`config.mk`:
```
export PLATFORM = ihp-sg13g2
export DESIGN_NAME = hart_scheduler
export DESIGN_NICKNAME = d
export VERILOG_FILES = /design/src/rtl/mt_pkg.sv /design/src/rtl/hart_ctx.sv /design/src/rtl/hart_scheduler.sv
export SDC_FILE = /design/constraint.sdc
export NUM_CORES = 1
export LEC_CHECK = 0
export ABC_CLOCK_PERIOD_IN_PS = 3300
export BUFFER_PORTS_ARGS = -buffer_cell sg13g2_buf_2
export CAP_MARGIN = 20
export CELL_PAD_IN_SITES_DETAIL_PLACEMENT = 0
export CELL_PAD_IN_SITES_GLOBAL_PLACEMENT = 2
export CORE_ASPECT_RATIO = 0.75
export CORE_MARGIN = 18
export CORE_UTILIZATION = 40
export CTS_BUF_LIST = sg13g2_buf_4
export CTS_CLUSTER_SIZE = 4
export DETAILED_ROUTE_END_ITERATION = 6
export PLACE_DENSITY = 0.89
export SLEW_MARGIN = 20
export SYNTH_ARGS = -nofsm -noshare
export SYNTH_HDL_FRONTEND = slang
export SYNTH_SLANG_ARGS = --single-unit
```
`constraint.sdc`:
```
create_clock -name clk -period 3.3 [get_ports clk]
set_input_delay 0.825 -clock clk [delete_from_list [all_inputs] [get_ports clk]]
set_output_delay 0.825 -clock clk [all_outputs]
set_load 0.01 [all_outputs]
```
`src/rtl/mt_pkg.sv`:
```
// Shared multithreading types: hart count, hart ID and per-hart run state.
// The forwarding and hazard units import this package as well.
package mt_pkg;

  localparam int NUM_HARTS = 4;

  typedef logic [1:0] hart_id_t;

  typedef enum logic [1:0] {
    IDLE  = 2'd0,
    READY = 2'd1,
    WAIT  = 2'd2
  } hart_state_e;

  // Round-robin pick. The scan starts just after ptr and visits every hart
  // exactly once, so the last hart selected has the lowest priority.
  // Returns hart 0 when no hart is available.
  function automatic hart_id_t rr_pick(input hart_id_t ptr,
                                       input logic [NUM_HARTS-1:0] avail);
    hart_id_t idx;
    hart_id_t sel;
    logic     found;
    sel   = '0;
    found = 1'b0;
    idx   = ptr;
    for (int k = 0; k < NUM_HARTS; k++) begin
      idx = idx + hart_id_t'(1);
      if (!found && avail[idx]) begin
        sel   = idx;
        found = 1'b1;
      end
    end
    return sel;
  endfunction

endpackage

```
`src/rtl/hart_ctx.sv`:
```
// Run-state context for one hart: IDLE/READY/WAIT FSM plus the park counter.
//
//   state | meaning
//   ------+-------------------------------------------------------------
//   IDLE  | hart disabled; cnt held at 0
//   READY | hart may be fetched (unless parked this very cycle)
//   WAIT  | hart parked; cnt counts down on non-stalled cycles
//
// Enable low dominates everything. A block in WAIT merges by taking the
// longer of the remaining and requested park, and suppresses the countdown
// for that cycle.
module hart_ctx
  import mt_pkg::*;
#(
  parameter int WAIT_W = 3
) (
  input  logic              clk,
  input  logic              rst_n,
  input  logic              i_enable,
  input  logic              i_stall,
  input  logic              i_block,
  input  logic [WAIT_W-1:0] i_block_cycles,
  output logic              o_ready
);

  hart_state_e       r_state;
  hart_state_e       w_state_nxt;
  logic [WAIT_W-1:0] r_cnt;
  logic [WAIT_W-1:0] w_cnt_nxt;

  // State and counter registers.
  always_ff @(posedge clk or negedge rst_n) begin
    if (!rst_n) begin
      r_state <= IDLE;
      r_cnt   <= '0;
    end else begin
      r_state <= w_state_nxt;
      r_cnt   <= w_cnt_nxt;
    end
  end

  // Next state: enable, then block, then countdown.
  always_comb begin
    w_state_nxt = r_state;
    w_cnt_nxt   = r_cnt;
    if (!i_enable) begin
      w_state_nxt = IDLE;
      w_cnt_nxt   = '0;
    end else begin
      case (r_state)
        IDLE: begin
          w_state_nxt = READY;
          w_cnt_nxt   = '0;
        end
        READY: begin
          if (i_block) begin
            w_state_nxt = WAIT;
            w_cnt_nxt   = i_block_cycles;
          end
        end
        WAIT: begin
          if (i_block) begin
            w_cnt_nxt = (i_block_cycles > r_cnt) ? i_block_cycles : r_cnt;
          end else if (!i_stall) begin
            if (r_cnt == WAIT_W'(1)) begin
              w_state_nxt = READY;
              w_cnt_nxt   = '0;
            end else begin
              w_cnt_nxt = r_cnt - WAIT_W'(1);
            end
          end
        end
        default: begin
          w_state_nxt = IDLE;
          w_cnt_nxt   = '0;
        end
      endcase
    end
  end

  assign o_ready = (r_state == READY);

endmodule

```
`src/rtl/hart_scheduler.sv`:
```
// Per-cycle fetch hart selector for the 4-hart pipeline. Outputs are purely
// combinational from the hart contexts, the round-robin pointer and the
// same-cycle block mask, so IF can use fetch_hart in the cycle it appears.
module hart_scheduler
  import mt_pkg::*;
#(
  parameter int WAIT_W = 3
) (
  input  logic                 clk,
  input  logic                 rst_n,
  input  logic [NUM_HARTS-1:0] hart_enable,
  input  logic                 stall_IF,
  input  logic                 block_valid,
  input  logic [1:0]           block_hart,
  input  logic [WAIT_W-1:0]    block_cycles,
  output logic                 fetch_valid,
  output logic [1:0]           fetch_hart,
  output logic [NUM_HARTS-1:0] hart_ready
);

  logic [NUM_HARTS-1:0] w_block_hit;
  logic [NUM_HARTS-1:0] w_ready;
  logic [NUM_HARTS-1:0] w_avail;
  hart_id_t             w_sel;
  hart_id_t             r_rr_ptr;

  // Decode the park request; a zero length is not a request at all.
  always_comb begin
    w_block_hit = '0;
    for (int i = 0; i < NUM_HARTS; i++) begin
      w_block_hit[i] = block_valid && (block_hart == hart_id_t'(i)) &&
                       (block_cycles != '0);
    end
  end

  for (genvar g = 0; g < NUM_HARTS; g++) begin : g_hart
    hart_ctx #(
      .WAIT_W(WAIT_W)
    ) u_ctx (
      .clk           (clk),
      .rst_n         (rst_n),
      .i_enable      (hart_enable[g]),
      .i_stall       (stall_IF),
      .i_block       (w_block_hit[g]),
      .i_block_cycles(block_cycles),
      .o_ready       (w_ready[g])
    );
  end

  // A hart parked this cycle is masked immediately, not one cycle later.
  assign w_avail     = w_ready & ~w_block_hit;
  assign w_sel       = rr_pick(r_rr_ptr, w_avail);
  assign fetch_valid = |w_avail;
  assign fetch_hart  = w_sel;
  assign hart_ready  = w_ready;

  // Round-robin pointer; reset to 3 so hart 0 is scanned first. Holding it
  // while stalled keeps fetch_hart stable across the stall.
  always_ff @(posedge clk or negedge rst_n) begin
    if (!rst_n) begin
      r_rr_ptr <= hart_id_t'(NUM_HARTS - 1);
    end else if (fetch_valid && !stall_IF) begin
      r_rr_ptr <= fetch_hart;
    end
  end

endmodule

```
==> impl_metrics.ini, run 1 <==
[outcome]
status = complete, no violations

[die]
taps = 0
fp-row-count = 20
io_pins = 20
core_mm2 = 0.00777
die_h_um = 113
die_area_mm2 = 0.0158
chipWidth_um = 139
initial_core_util_pct = 41.1

[power]
cellPowerDensity_mw_per_mm2 = 187
clkPwrFrac_pct = 19.8
p_leak_nw = 286
power_mw = 0.628
peakVddDrop_v = 0.00112
p_sw_share_pct = 22.8
net-switching-power_mw = 0.143
p_int_mw = 0.485
comb_power_share_pct = 17.4
power_frac_seq_pct = 62.8

[global_route]
grt_util_all_layers_pct = 5.60
grt_max_degree = 9
grt_pass1_wl_mm = 10.2
gr-total-overflow = 0
metal3_usage_pct = 9.69
grt_pass1_vias = 1783
antenna_found_initial = 0
use_metal2_pct = 13.2
grt_busiest_layer = Metal2
use_metal4_pct = 0

[clock_tree]
clk_pin_slew_worst_paths_ns = 0.04
htree_levels = 2
cts_setup_buffers = 0
cts_made_buffers = 5
cts_root_buf = buf_4
cts.sinks = 22
insertion_delay_ns = 0.20
clk_path_buf_depth = 2
cts_tree = done
holdBufCountCts = 0
cts_resized = 0

[drt]
metal2_length_mm = 3.06
route.metal4.wl_um = 135
via_per_inst = 6.33
ant_nets = 0
avgRoutedWirePerCell_um = 22.6
routed-wl-metal3_mm = 2.81
drt_pass1_iterations = 4
drtIter0Drc = 83
num_vias = 1685
wl_mm = 6.00
drc = 0

[synthesis]
ys_seq_area_share_pct = 33.7
synth.mux.area_fraction_pct = 2.84
yosys_warnings = 1
synth_cells = 244
synth.net_count = 257
synthSimpleGateAreaFrac_pct = 31.1
synth_comb_area_leader = simple AND/OR/NAND/NOR gates
synth_area_mm2 = 0.00320
synth_top_area_share_pct = 33.7
synth_area_leaders = dfrbpq_1 34%, o21ai_1 12%, nor2_1 5.2%
ys_ff_latch = 22
synth_xor_area_share_pct = 0
synth-compound-area-share_pct = 24.5
synth_area_leader_cell = dfrbpq_1
ys_types = 34
avgSynthCellArea_um2 = 13.1

[final_layout]
area_delta_synth_final_pct = 5.34
final_nets = 279
drive_gt1_share_pct = 14.7
design_area_mm2 = 0.00337
instances_no_fill = 266
utilization_pct = 43.3
final_cell_mix = 43 x o21ai_1, 24 x inv_1, 23 x nor2_1
final_common_cell = o21ai_1
n_antenna_cell = 0

[sta]
rsz0062_at_grt = false
fin_setup_tns_ns = 0
hold_violations = 0
tightest_slew_ns = 0.317
finClkSkew_ns = 0.0101
whs_ns = 0.330
fin_ws_ns = 0.578
min_period_ns = 2.72
timing.final.crit_share_pct = 82.5
max_clock_freq_mhz = 367
setup_viol = 0
finalMaxSlewViolations = 0
drv_fanout = 0
relSlewSlack_pct = 87.4

[run]
cap_violations = 0

[placed_design]
routabilityCongestion = 0.458
pre_cts_slack_ns = 0.589
place_inst = 259
port_buffers = 19
dp_hpwl_mm = 4.71
place_area_mm2 = 0.00328

[setup_path]
rr_worst_depth = 7
worstPathCellList = buf_2 > nand3b_1 > o21ai_1 > nor2_1 > a221oi_1 > buf_2
crit_fanout = 6
start_kind = input pin
crit_path_end_kind = output pin
cpMaxStageDelayCell = o21ai_1
crit_path_frequent_cell = buf_2
crit_type = input pin to output pin
cp.required_ns = 2.47
timing.reg2reg.setup_slack_ns = 2.18
arrival_ns = 1.90
slowest_delay_ns = 0.34

[hold_path]
min_path_cells = 2
hold_class = register to register
[registers in the layout (all words and copies together), names as in the netlist]
name and flops:
g_hart.u_ctx.r_cnt 12, g_hart.u_ctx.r_state 8, r_rr_ptr 2
[final cells by class]
type / count / area (µm²)
fillers: 493 / 4400
flip-flops and latches: 22 / 1080
inverters: 22 / 120
clock inverters: 2 / 10.9
multi-input cells: 190 / 1870
clock buffers: 5 / 72.6
repair buffers: 25 / 216
[logic make-up (layout without fill, tap and decap cells)]
kind of cell | Yosys count | count (layout)
mux | 5 | 5
simple gates | 107 | 107
compound gates | 78 | 78
buf+inv | 32 | 54
flops | 22 | 22
[cells in the mapped netlist]
| cell | n |
|---|---|
| nor4_1 | 2 |
| nand2_1 | 15 |
| nor3_2 | 1 |
| mux2_1 | 5 |
| and4_1 | 1 |
| nor2b_1 | 12 |
| or4_1 | 1 |
| nand2b_1 | 16 |
| and3_1 | 1 |
| or2_2 | 1 |
| nor4_2 | 2 |
| nand3_1 | 5 |
| nor2_2 | 2 |
| and2_1 | 7 |
| a22oi_1 | 10 |
| or2_1 | 1 |
| and3_2 | 2 |
| nand4_1 | 2 |
| buf_8 | 3 |
| or3_1 | 3 |
| inv_1 | 22 |
| o21ai_1 | 43 |
| nand2_2 | 2 |
| nor2b_2 | 1 |
| a221oi_1 | 4 |
| nor2_1 | 23 |
| a21oi_2 | 4 |
| buf_1 | 6 |
| nor3_1 | 5 |
| buf_4 | 1 |
| a21oi_1 | 13 |
| nand3b_1 | 2 |
| a21o_1 | 4 |
| dfrbpq_1 | 22 |
[path summary, 6_finish.rpt]
kind	from	endpoint
max	block_hart[1]	fetch_hart[1]
min	g_hart[3].u_ctx.r_cnt[2]	g_hart[3].u_ctx.r_cnt[2]
max reg2reg	g_hart[1].u_ctx.r_state[1]	r_rr_ptr[0]
min reg2reg	g_hart[3].u_ctx.r_cnt[2]	g_hart[3].u_ctx.r_cnt[2]
max in group asynchronous	rst_n	g_hart[1].u_ctx.r_state[1]
min in group asynchronous	rst_n	g_hart[0].u_ctx.r_state[0]
[power groups by stage]
stage | logic [mW] | clock network [mW] | registers [mW]
6_report | 0.109 | 0.125 | 0.394
5_1_grt | 0.124 | 0.139 | 0.396
4_1_cts | 0.110 | 0.127 | 0.394
3_5_place_dp | 0.110 | 0 | 0.398
3_3_place_gp | 0.110 | 0 | 0.399
2_1_floorplan | 0.0796 | 0 | 0.395
[critical path, delay by kind of cell]
kind | cells | cell delay (ns)
buffers and inverters | 2 | 0.21
AOI/OAI and AO/OA | 2 | 0.54
and+or+nand+nor | 2 | 0.31
[per-layer routing]
metal / part of all wire, % / vias up
Metal4: 2.2 / 0
Metal2: 51 / 745
Metal3: 47 / 35
Metal1: - / 905
Metal5: 0 / -
No activity file was read; power rests on OpenSTA's default activity.
==> inputs of run 2 (changes only) <==
--- a/config.mk
+++ b/config.mk
@@ -5,18 +5,18 @@
 export SDC_FILE = /design/constraint.sdc
 export NUM_CORES = 1
 export LEC_CHECK = 0
-export ABC_CLOCK_PERIOD_IN_PS = 3300
+export ABC_CLOCK_PERIOD_IN_PS = 2700
 export BUFFER_PORTS_ARGS = -buffer_cell sg13g2_buf_2
 export CAP_MARGIN = 20
 export CELL_PAD_IN_SITES_DETAIL_PLACEMENT = 0
 export CELL_PAD_IN_SITES_GLOBAL_PLACEMENT = 2
 export CORE_ASPECT_RATIO = 0.75
 export CORE_MARGIN = 18
-export CORE_UTILIZATION = 40
+export CORE_UTILIZATION = 38
 export CTS_BUF_LIST = sg13g2_buf_4
 export CTS_CLUSTER_SIZE = 4
 export DETAILED_ROUTE_END_ITERATION = 6
-export PLACE_DENSITY = 0.89
+export PLACE_DENSITY = 0.86
 export SLEW_MARGIN = 20
 export SYNTH_ARGS = -nofsm -noshare
 export SYNTH_HDL_FRONTEND = slang
==> constraint.sdc (replaced) <==
create_clock -name clk -period 2.7 [get_ports clk]
set_input_delay 0.675 -clock clk [delete_from_list [all_inputs] [get_ports clk]]
set_output_delay 0.675 -clock clk [all_outputs]
set_load 0.01 [all_outputs]
==> impl_metrics.ini, run 2 (synthesized netlist as in run 1, its figures left out) <==
[clock_tree]
cts_tree = done
clk_pin_slew_worst_paths_ns = 0.04
cts_root_buf = buf_4
cts.sinks = 22
holdBufCountCts = 0
htree_levels = 2
insertion_delay_ns = 0.19
clk_path_buf_depth = 2
cts_resized = 0
cts_setup_buffers = 0
cts_made_buffers = 5

[die]
io_pins = 20
fp-row-count = 20
die_area_mm2 = 0.0164
initial_core_util_pct = 40.0
die_h_um = 115
core_mm2 = 0.00798
taps = 0
chipWidth_um = 142

[final_layout]
n_antenna_cell = 0
final_common_cell = o21ai_1
largest_reg_flops = 12
top_register = g_hart.u_ctx.r_cnt
final_cell_mix = 43 x o21ai_1, 24 x inv_1, 23 x nor2_1
fillerInstances = 520
instances_no_fill = 266
reg_top3 = g_hart.u_ctx.r_cnt x12, g_hart.u_ctx.r_state x8, r_rr_ptr x2
drive_gt1_share_pct = 14.7
final_nets = 279
area_delta_synth_final_pct = 5.34

[power]
p_leak_nw = 298
peakVddDrop_v = 0.00190
cellPowerDensity_mw_per_mm2 = 226

[drt]
drt_pass1_iterations = 4
wl_mm = 5.96
num_vias = 1635
drtIter0Drc = 102
metal2_length_mm = 2.94
routed-wl-metal3_mm = 2.91
avgRoutedWirePerCell_um = 22.4
route.metal4.wl_um = 112
ant_nets = 0
drc = 0
via_per_inst = 6.15

[sta]
hold_violations = 0
min_period_ns = 2.39
max_clock_freq_mhz = 419
finClkSkew_ns = 0.00423
setup_viol = 0
relSlewSlack_pct = 87.9
drv_fanout = 0
tightest_slew_ns = 0.304
fin_setup_tns_ns = 0
finalMaxSlewViolations = 0
rsz0062_at_grt = false
timing.final.crit_share_pct = 88.4

[run]
cap_violations = 0

[setup_path]
cpMaxStageDelayCell = o21ai_1
timing.rr.end = r_rr_ptr[0]
path_buf_inv = 2
crit_path_frequent_cell = buf_2
slowest_delay_ns = 0.33
arrival_ns = 1.71
worstSetupEndpoint = fetch_hart[1]
r2r_start = g_hart[1].u_ctx.r_state[1]
crit_start = block_hart[1]
worstPathCellList = buf_2 > nand3b_1 > o21ai_1 > nor2_1 > a221oi_1 > buf_2
crit_fanout = 6
start_kind = input pin
cp.depth = 6
rr_worst_depth = 7
crit_type = input pin to output pin
crit_path_end_kind = output pin
cp.required_ns = 2.03
critPathTopFamily = compound AO/OA/AOI/OAI gates
timing.reg2reg.setup_slack_ns = 1.59

[global_route]
grt_pass1_vias = 1787
antenna_found_initial = 0
grt_util_all_layers_pct = 5.29
grt_max_degree = 9
grt_pass1_wl_mm = 10.0
gr-total-overflow = 0

[outcome]
status = complete, no violations

[placed_design]
place_inst = 259
dp_hpwl_mm = 4.77
port_buffers = 19
routabilityCongestion = 0.470

[hold_path]
hold_class = register to register
[run 2: metrics by stage]
step | setup slack (ns) | utilization [%] | cell area, µm² | hold slack [ns] | power, mW
after floorplan | 0.568 | - | 3200 | 0.292 | 0.580
after global placement | 0.356 | 41.1 | 3280 | 0.311 | 0.622
after detailed placement | 0.300 | 41.1 | 3280 | 0.312 | 0.621
after CTS | 0.304 | 42.2 | 3370 | 0.325 | 0.769
after global routing | 0.170 | 42.2 | 3370 | 0.354 | 0.801
final | 0.314 | 42.2 | 3370 | 0.324 | 0.760
[run 2: layout make-up]
cell class                      count  area (µm²)  area share [%]
Clock buffer                        5        72.6            2.16
Clock inverter                      2        10.9           0.323
Inverter                           22         120            3.56
Multi-Input combinational cell    190        1870            55.5
Sequential cell                    22        1080            32.0
Timing Repair Buffer               25         216            6.42
[run 2: power breakdown]
part	total (mW)	internal (mW)	switching, mW
clock network	0.145	0.0705	0.0747
logic	0.132	0.0552	0.0772
registers	0.482	0.467	0.0146
total	0.760	0.593	0.167
[run 2: worst min-delay path, stage by stage (launching register included)]
cell and delay (ns):
dfrbpq_1 0.20, nand4_1 0.05, o21ai_1 0.04
[run 2: how the worst min path moves through the flow]
stage | startpoint | end | cells after the start
3_3_place_gp | g_hart[3].u_ctx.r_cnt[2] | g_hart[3].u_ctx.r_cnt[2] | 2
6_report | g_hart[3].u_ctx.r_cnt[2] | g_hart[3].u_ctx.r_cnt[2] | 2
3_5_place_dp | g_hart[3].u_ctx.r_cnt[2] | g_hart[3].u_ctx.r_cnt[2] | 2
4_1_cts | g_hart[3].u_ctx.r_cnt[2] | g_hart[3].u_ctx.r_cnt[2] | 2
2_1_floorplan | g_hart[3].u_ctx.r_cnt[2] | g_hart[3].u_ctx.r_cnt[2] | 2
5_1_grt | r_rr_ptr[1] | r_rr_ptr[1] | 2
[run 2: routing by layer]
| layer | vias to the layer above | share of wire [%] | track usage, % |
|---|---|---|---|
| Metal5 | - | 0 | 0 |
| Metal4 | 0 | 1.9 | 0.193 |
| Metal3 | 16 | 49 | 9.48 |
| Metal2 | 714 | 49 | 11.7 |
| Metal1 | 905 | - | - |
==> inputs of run 3 (changes only) <==
--- a/config.mk
+++ b/config.mk
@@ -16,6 +16,8 @@
 export CTS_BUF_LIST = sg13g2_buf_4
 export CTS_CLUSTER_SIZE = 4
 export DETAILED_ROUTE_END_ITERATION = 6
+export GPL_TIMING_DRIVEN = 0
+export HOLD_SLACK_MARGIN = 0.15
 export PLACE_DENSITY = 0.86
 export SLEW_MARGIN = 20
 export SYNTH_ARGS = -nofsm -noshare
==> impl_metrics.ini, run 3 (synthesized netlist as in run 1, its figures left out) <==
[placed_design]
dp_hpwl_mm = 4.87
port_buffers = 16
place_inst = 268
routabilityCongestion = 0.469

[outcome]
status = complete, no violations

[final_layout]
fillerInstances = 536
final_common_cell = o21ai_1
area_delta_synth_final_pct = 8.97
drive_gt1_share_pct = 14.5
n_antenna_cell = 0
reg_top3 = g_hart.u_ctx.r_cnt x12, g_hart.u_ctx.r_state x8, r_rr_ptr x2
final_nets = 288
largest_reg_flops = 12
final_cell_mix = 43 x o21ai_1, 24 x inv_1, 23 x nor2_1
instances_no_fill = 275
top_register = g_hart.u_ctx.r_cnt

[die]
core_mm2 = 0.00798
die_area_mm2 = 0.0164
initial_core_util_pct = 40.0
fp-row-count = 20
chipWidth_um = 142
die_h_um = 115
io_pins = 20
taps = 0

[drt]
drt_pass1_iterations = 4
avgRoutedWirePerCell_um = 22.2
wl_mm = 6.10
drc = 0
drtIter0Drc = 86
ant_nets = 0
via_per_inst = 6.29
num_vias = 1730

[clock_tree]
cts_resized = 0
htree_levels = 2
holdBufCountCts = 0
insertion_delay_ns = 0.20
clk_path_buf_depth = 2
cts_made_buffers = 5
cts.sinks = 22
cts_tree = done
cts_setup_buffers = 0
clk_pin_slew_worst_paths_ns = 0.04
cts_root_buf = buf_4

[sta]
setup_viol = 0
relSlewSlack_pct = 86.6
finalMaxSlewViolations = 0
fin_setup_tns_ns = 0
tightest_slew_ns = 0.335
drv_fanout = 0
whs_ns = 0.329
min_period_ns = 2.58
finClkSkew_ns = 0.00968
rsz0062_at_grt = false
hold_violations = 0
timing.final.crit_share_pct = 95.5
max_clock_freq_mhz = 388

[global_route]
antenna_found_initial = 0
grt_max_degree = 9
grt_pass1_wl_mm = 10.4
grt_pass1_vias = 1833
grt_util_all_layers_pct = 5.46
gr-total-overflow = 0

[hold_path]
hold_class = register to register

[power]
power_mw = 0.771
cellPowerDensity_mw_per_mm2 = 221
peakVddDrop_v = 0.00202
p_leak_nw = 288

[setup_path]
start_kind = input pin
crit_path_end_kind = output pin
timing.reg2reg.setup_slack_ns = 1.55
arrival_ns = 1.90
crit_fanout = 8
crit_type = input pin to output pin
cp.required_ns = 2.03

[run]
cap_violations = 0
[run 3: critical path, cell delays in order]
cell	delay, ns
buf_8	0.06
buf_1	0.18
or3_1	0.16
buf_8	0.08
nand3_1	0.21
a22oi_1	0.25
inv_1	0.07
o21ai_1	0.10
buf_2	0.11
[run 3: final cells by class]
| class | count | area (µm²) | area share, % |
|---|---|---|---|
| Sequential cell | 22 | 1080 | 31.0 |
| Inverter | 22 | 120 | 3.44 |
| Clock inverter | 2 | 10.9 | 0.313 |
| Clock buffer | 5 | 72.6 | 2.08 |
| Multi-Input combinational cell | 190 | 1870 | 53.7 |
| Timing Repair Buffer | 24 | 203 | 5.84 |
| Buffer | 10 | 129 | 3.70 |
[run 3: stage by stage]
stage / utilization [%] / setup WS [ns] / cell area (µm²)
4_1_cts: 43.6 / 0.144 / 3480
3_3_place_gp: 41.8 / 0.259 / 3340
6_report: 43.6 / 0.121 / 3480
5_1_grt: 43.6 / 0.0501 / 3480
3_5_place_dp: 42.6 / 0.148 / 3400
2_1_floorplan: - / 0.568 / 3200
[run 3: worst paths after layout]
| check | from | to | cells past startpoint |
|---|---|---|---|
| min in group asynchronous | rst_n | g_hart[2].u_ctx.r_state[0] | 2 |
| max in group asynchronous | rst_n | g_hart[2].u_ctx.r_cnt[0] | 3 |
| worst min register to register | g_hart[3].u_ctx.r_cnt[2] | g_hart[3].u_ctx.r_cnt[2] | 2 |
| worst max-delay path | block_cycles[0] | fetch_hart[0] | 9 |
| worst min-delay path | g_hart[3].u_ctx.r_cnt[2] | g_hart[3].u_ctx.r_cnt[2] | 2 |
| worst max register to register | g_hart[1].u_ctx.r_state[1] | r_rr_ptr[0] | 7 |
[run 3: power breakdown]
| group | total (mW) | internal, mW | switching, mW |
|---|---|---|---|
| registers | 0.481 | 0.467 | 0.0141 |
| clock network | 0.148 | 0.0706 | 0.0776 |
| logic | 0.142 | 0.0605 | 0.0809 |
| total | 0.771 | 0.598 | 0.173 |
[run 3: layer usage]
layer	routed length (µm)	share of wire [%]	up-vias	track usage, %
Metal1	-	-	928	-
Metal2	2950	48	763	12.0
Metal3	3000	49	39	10.0
Metal4	153	2.5	0	0
Metal5	0	0	-	0
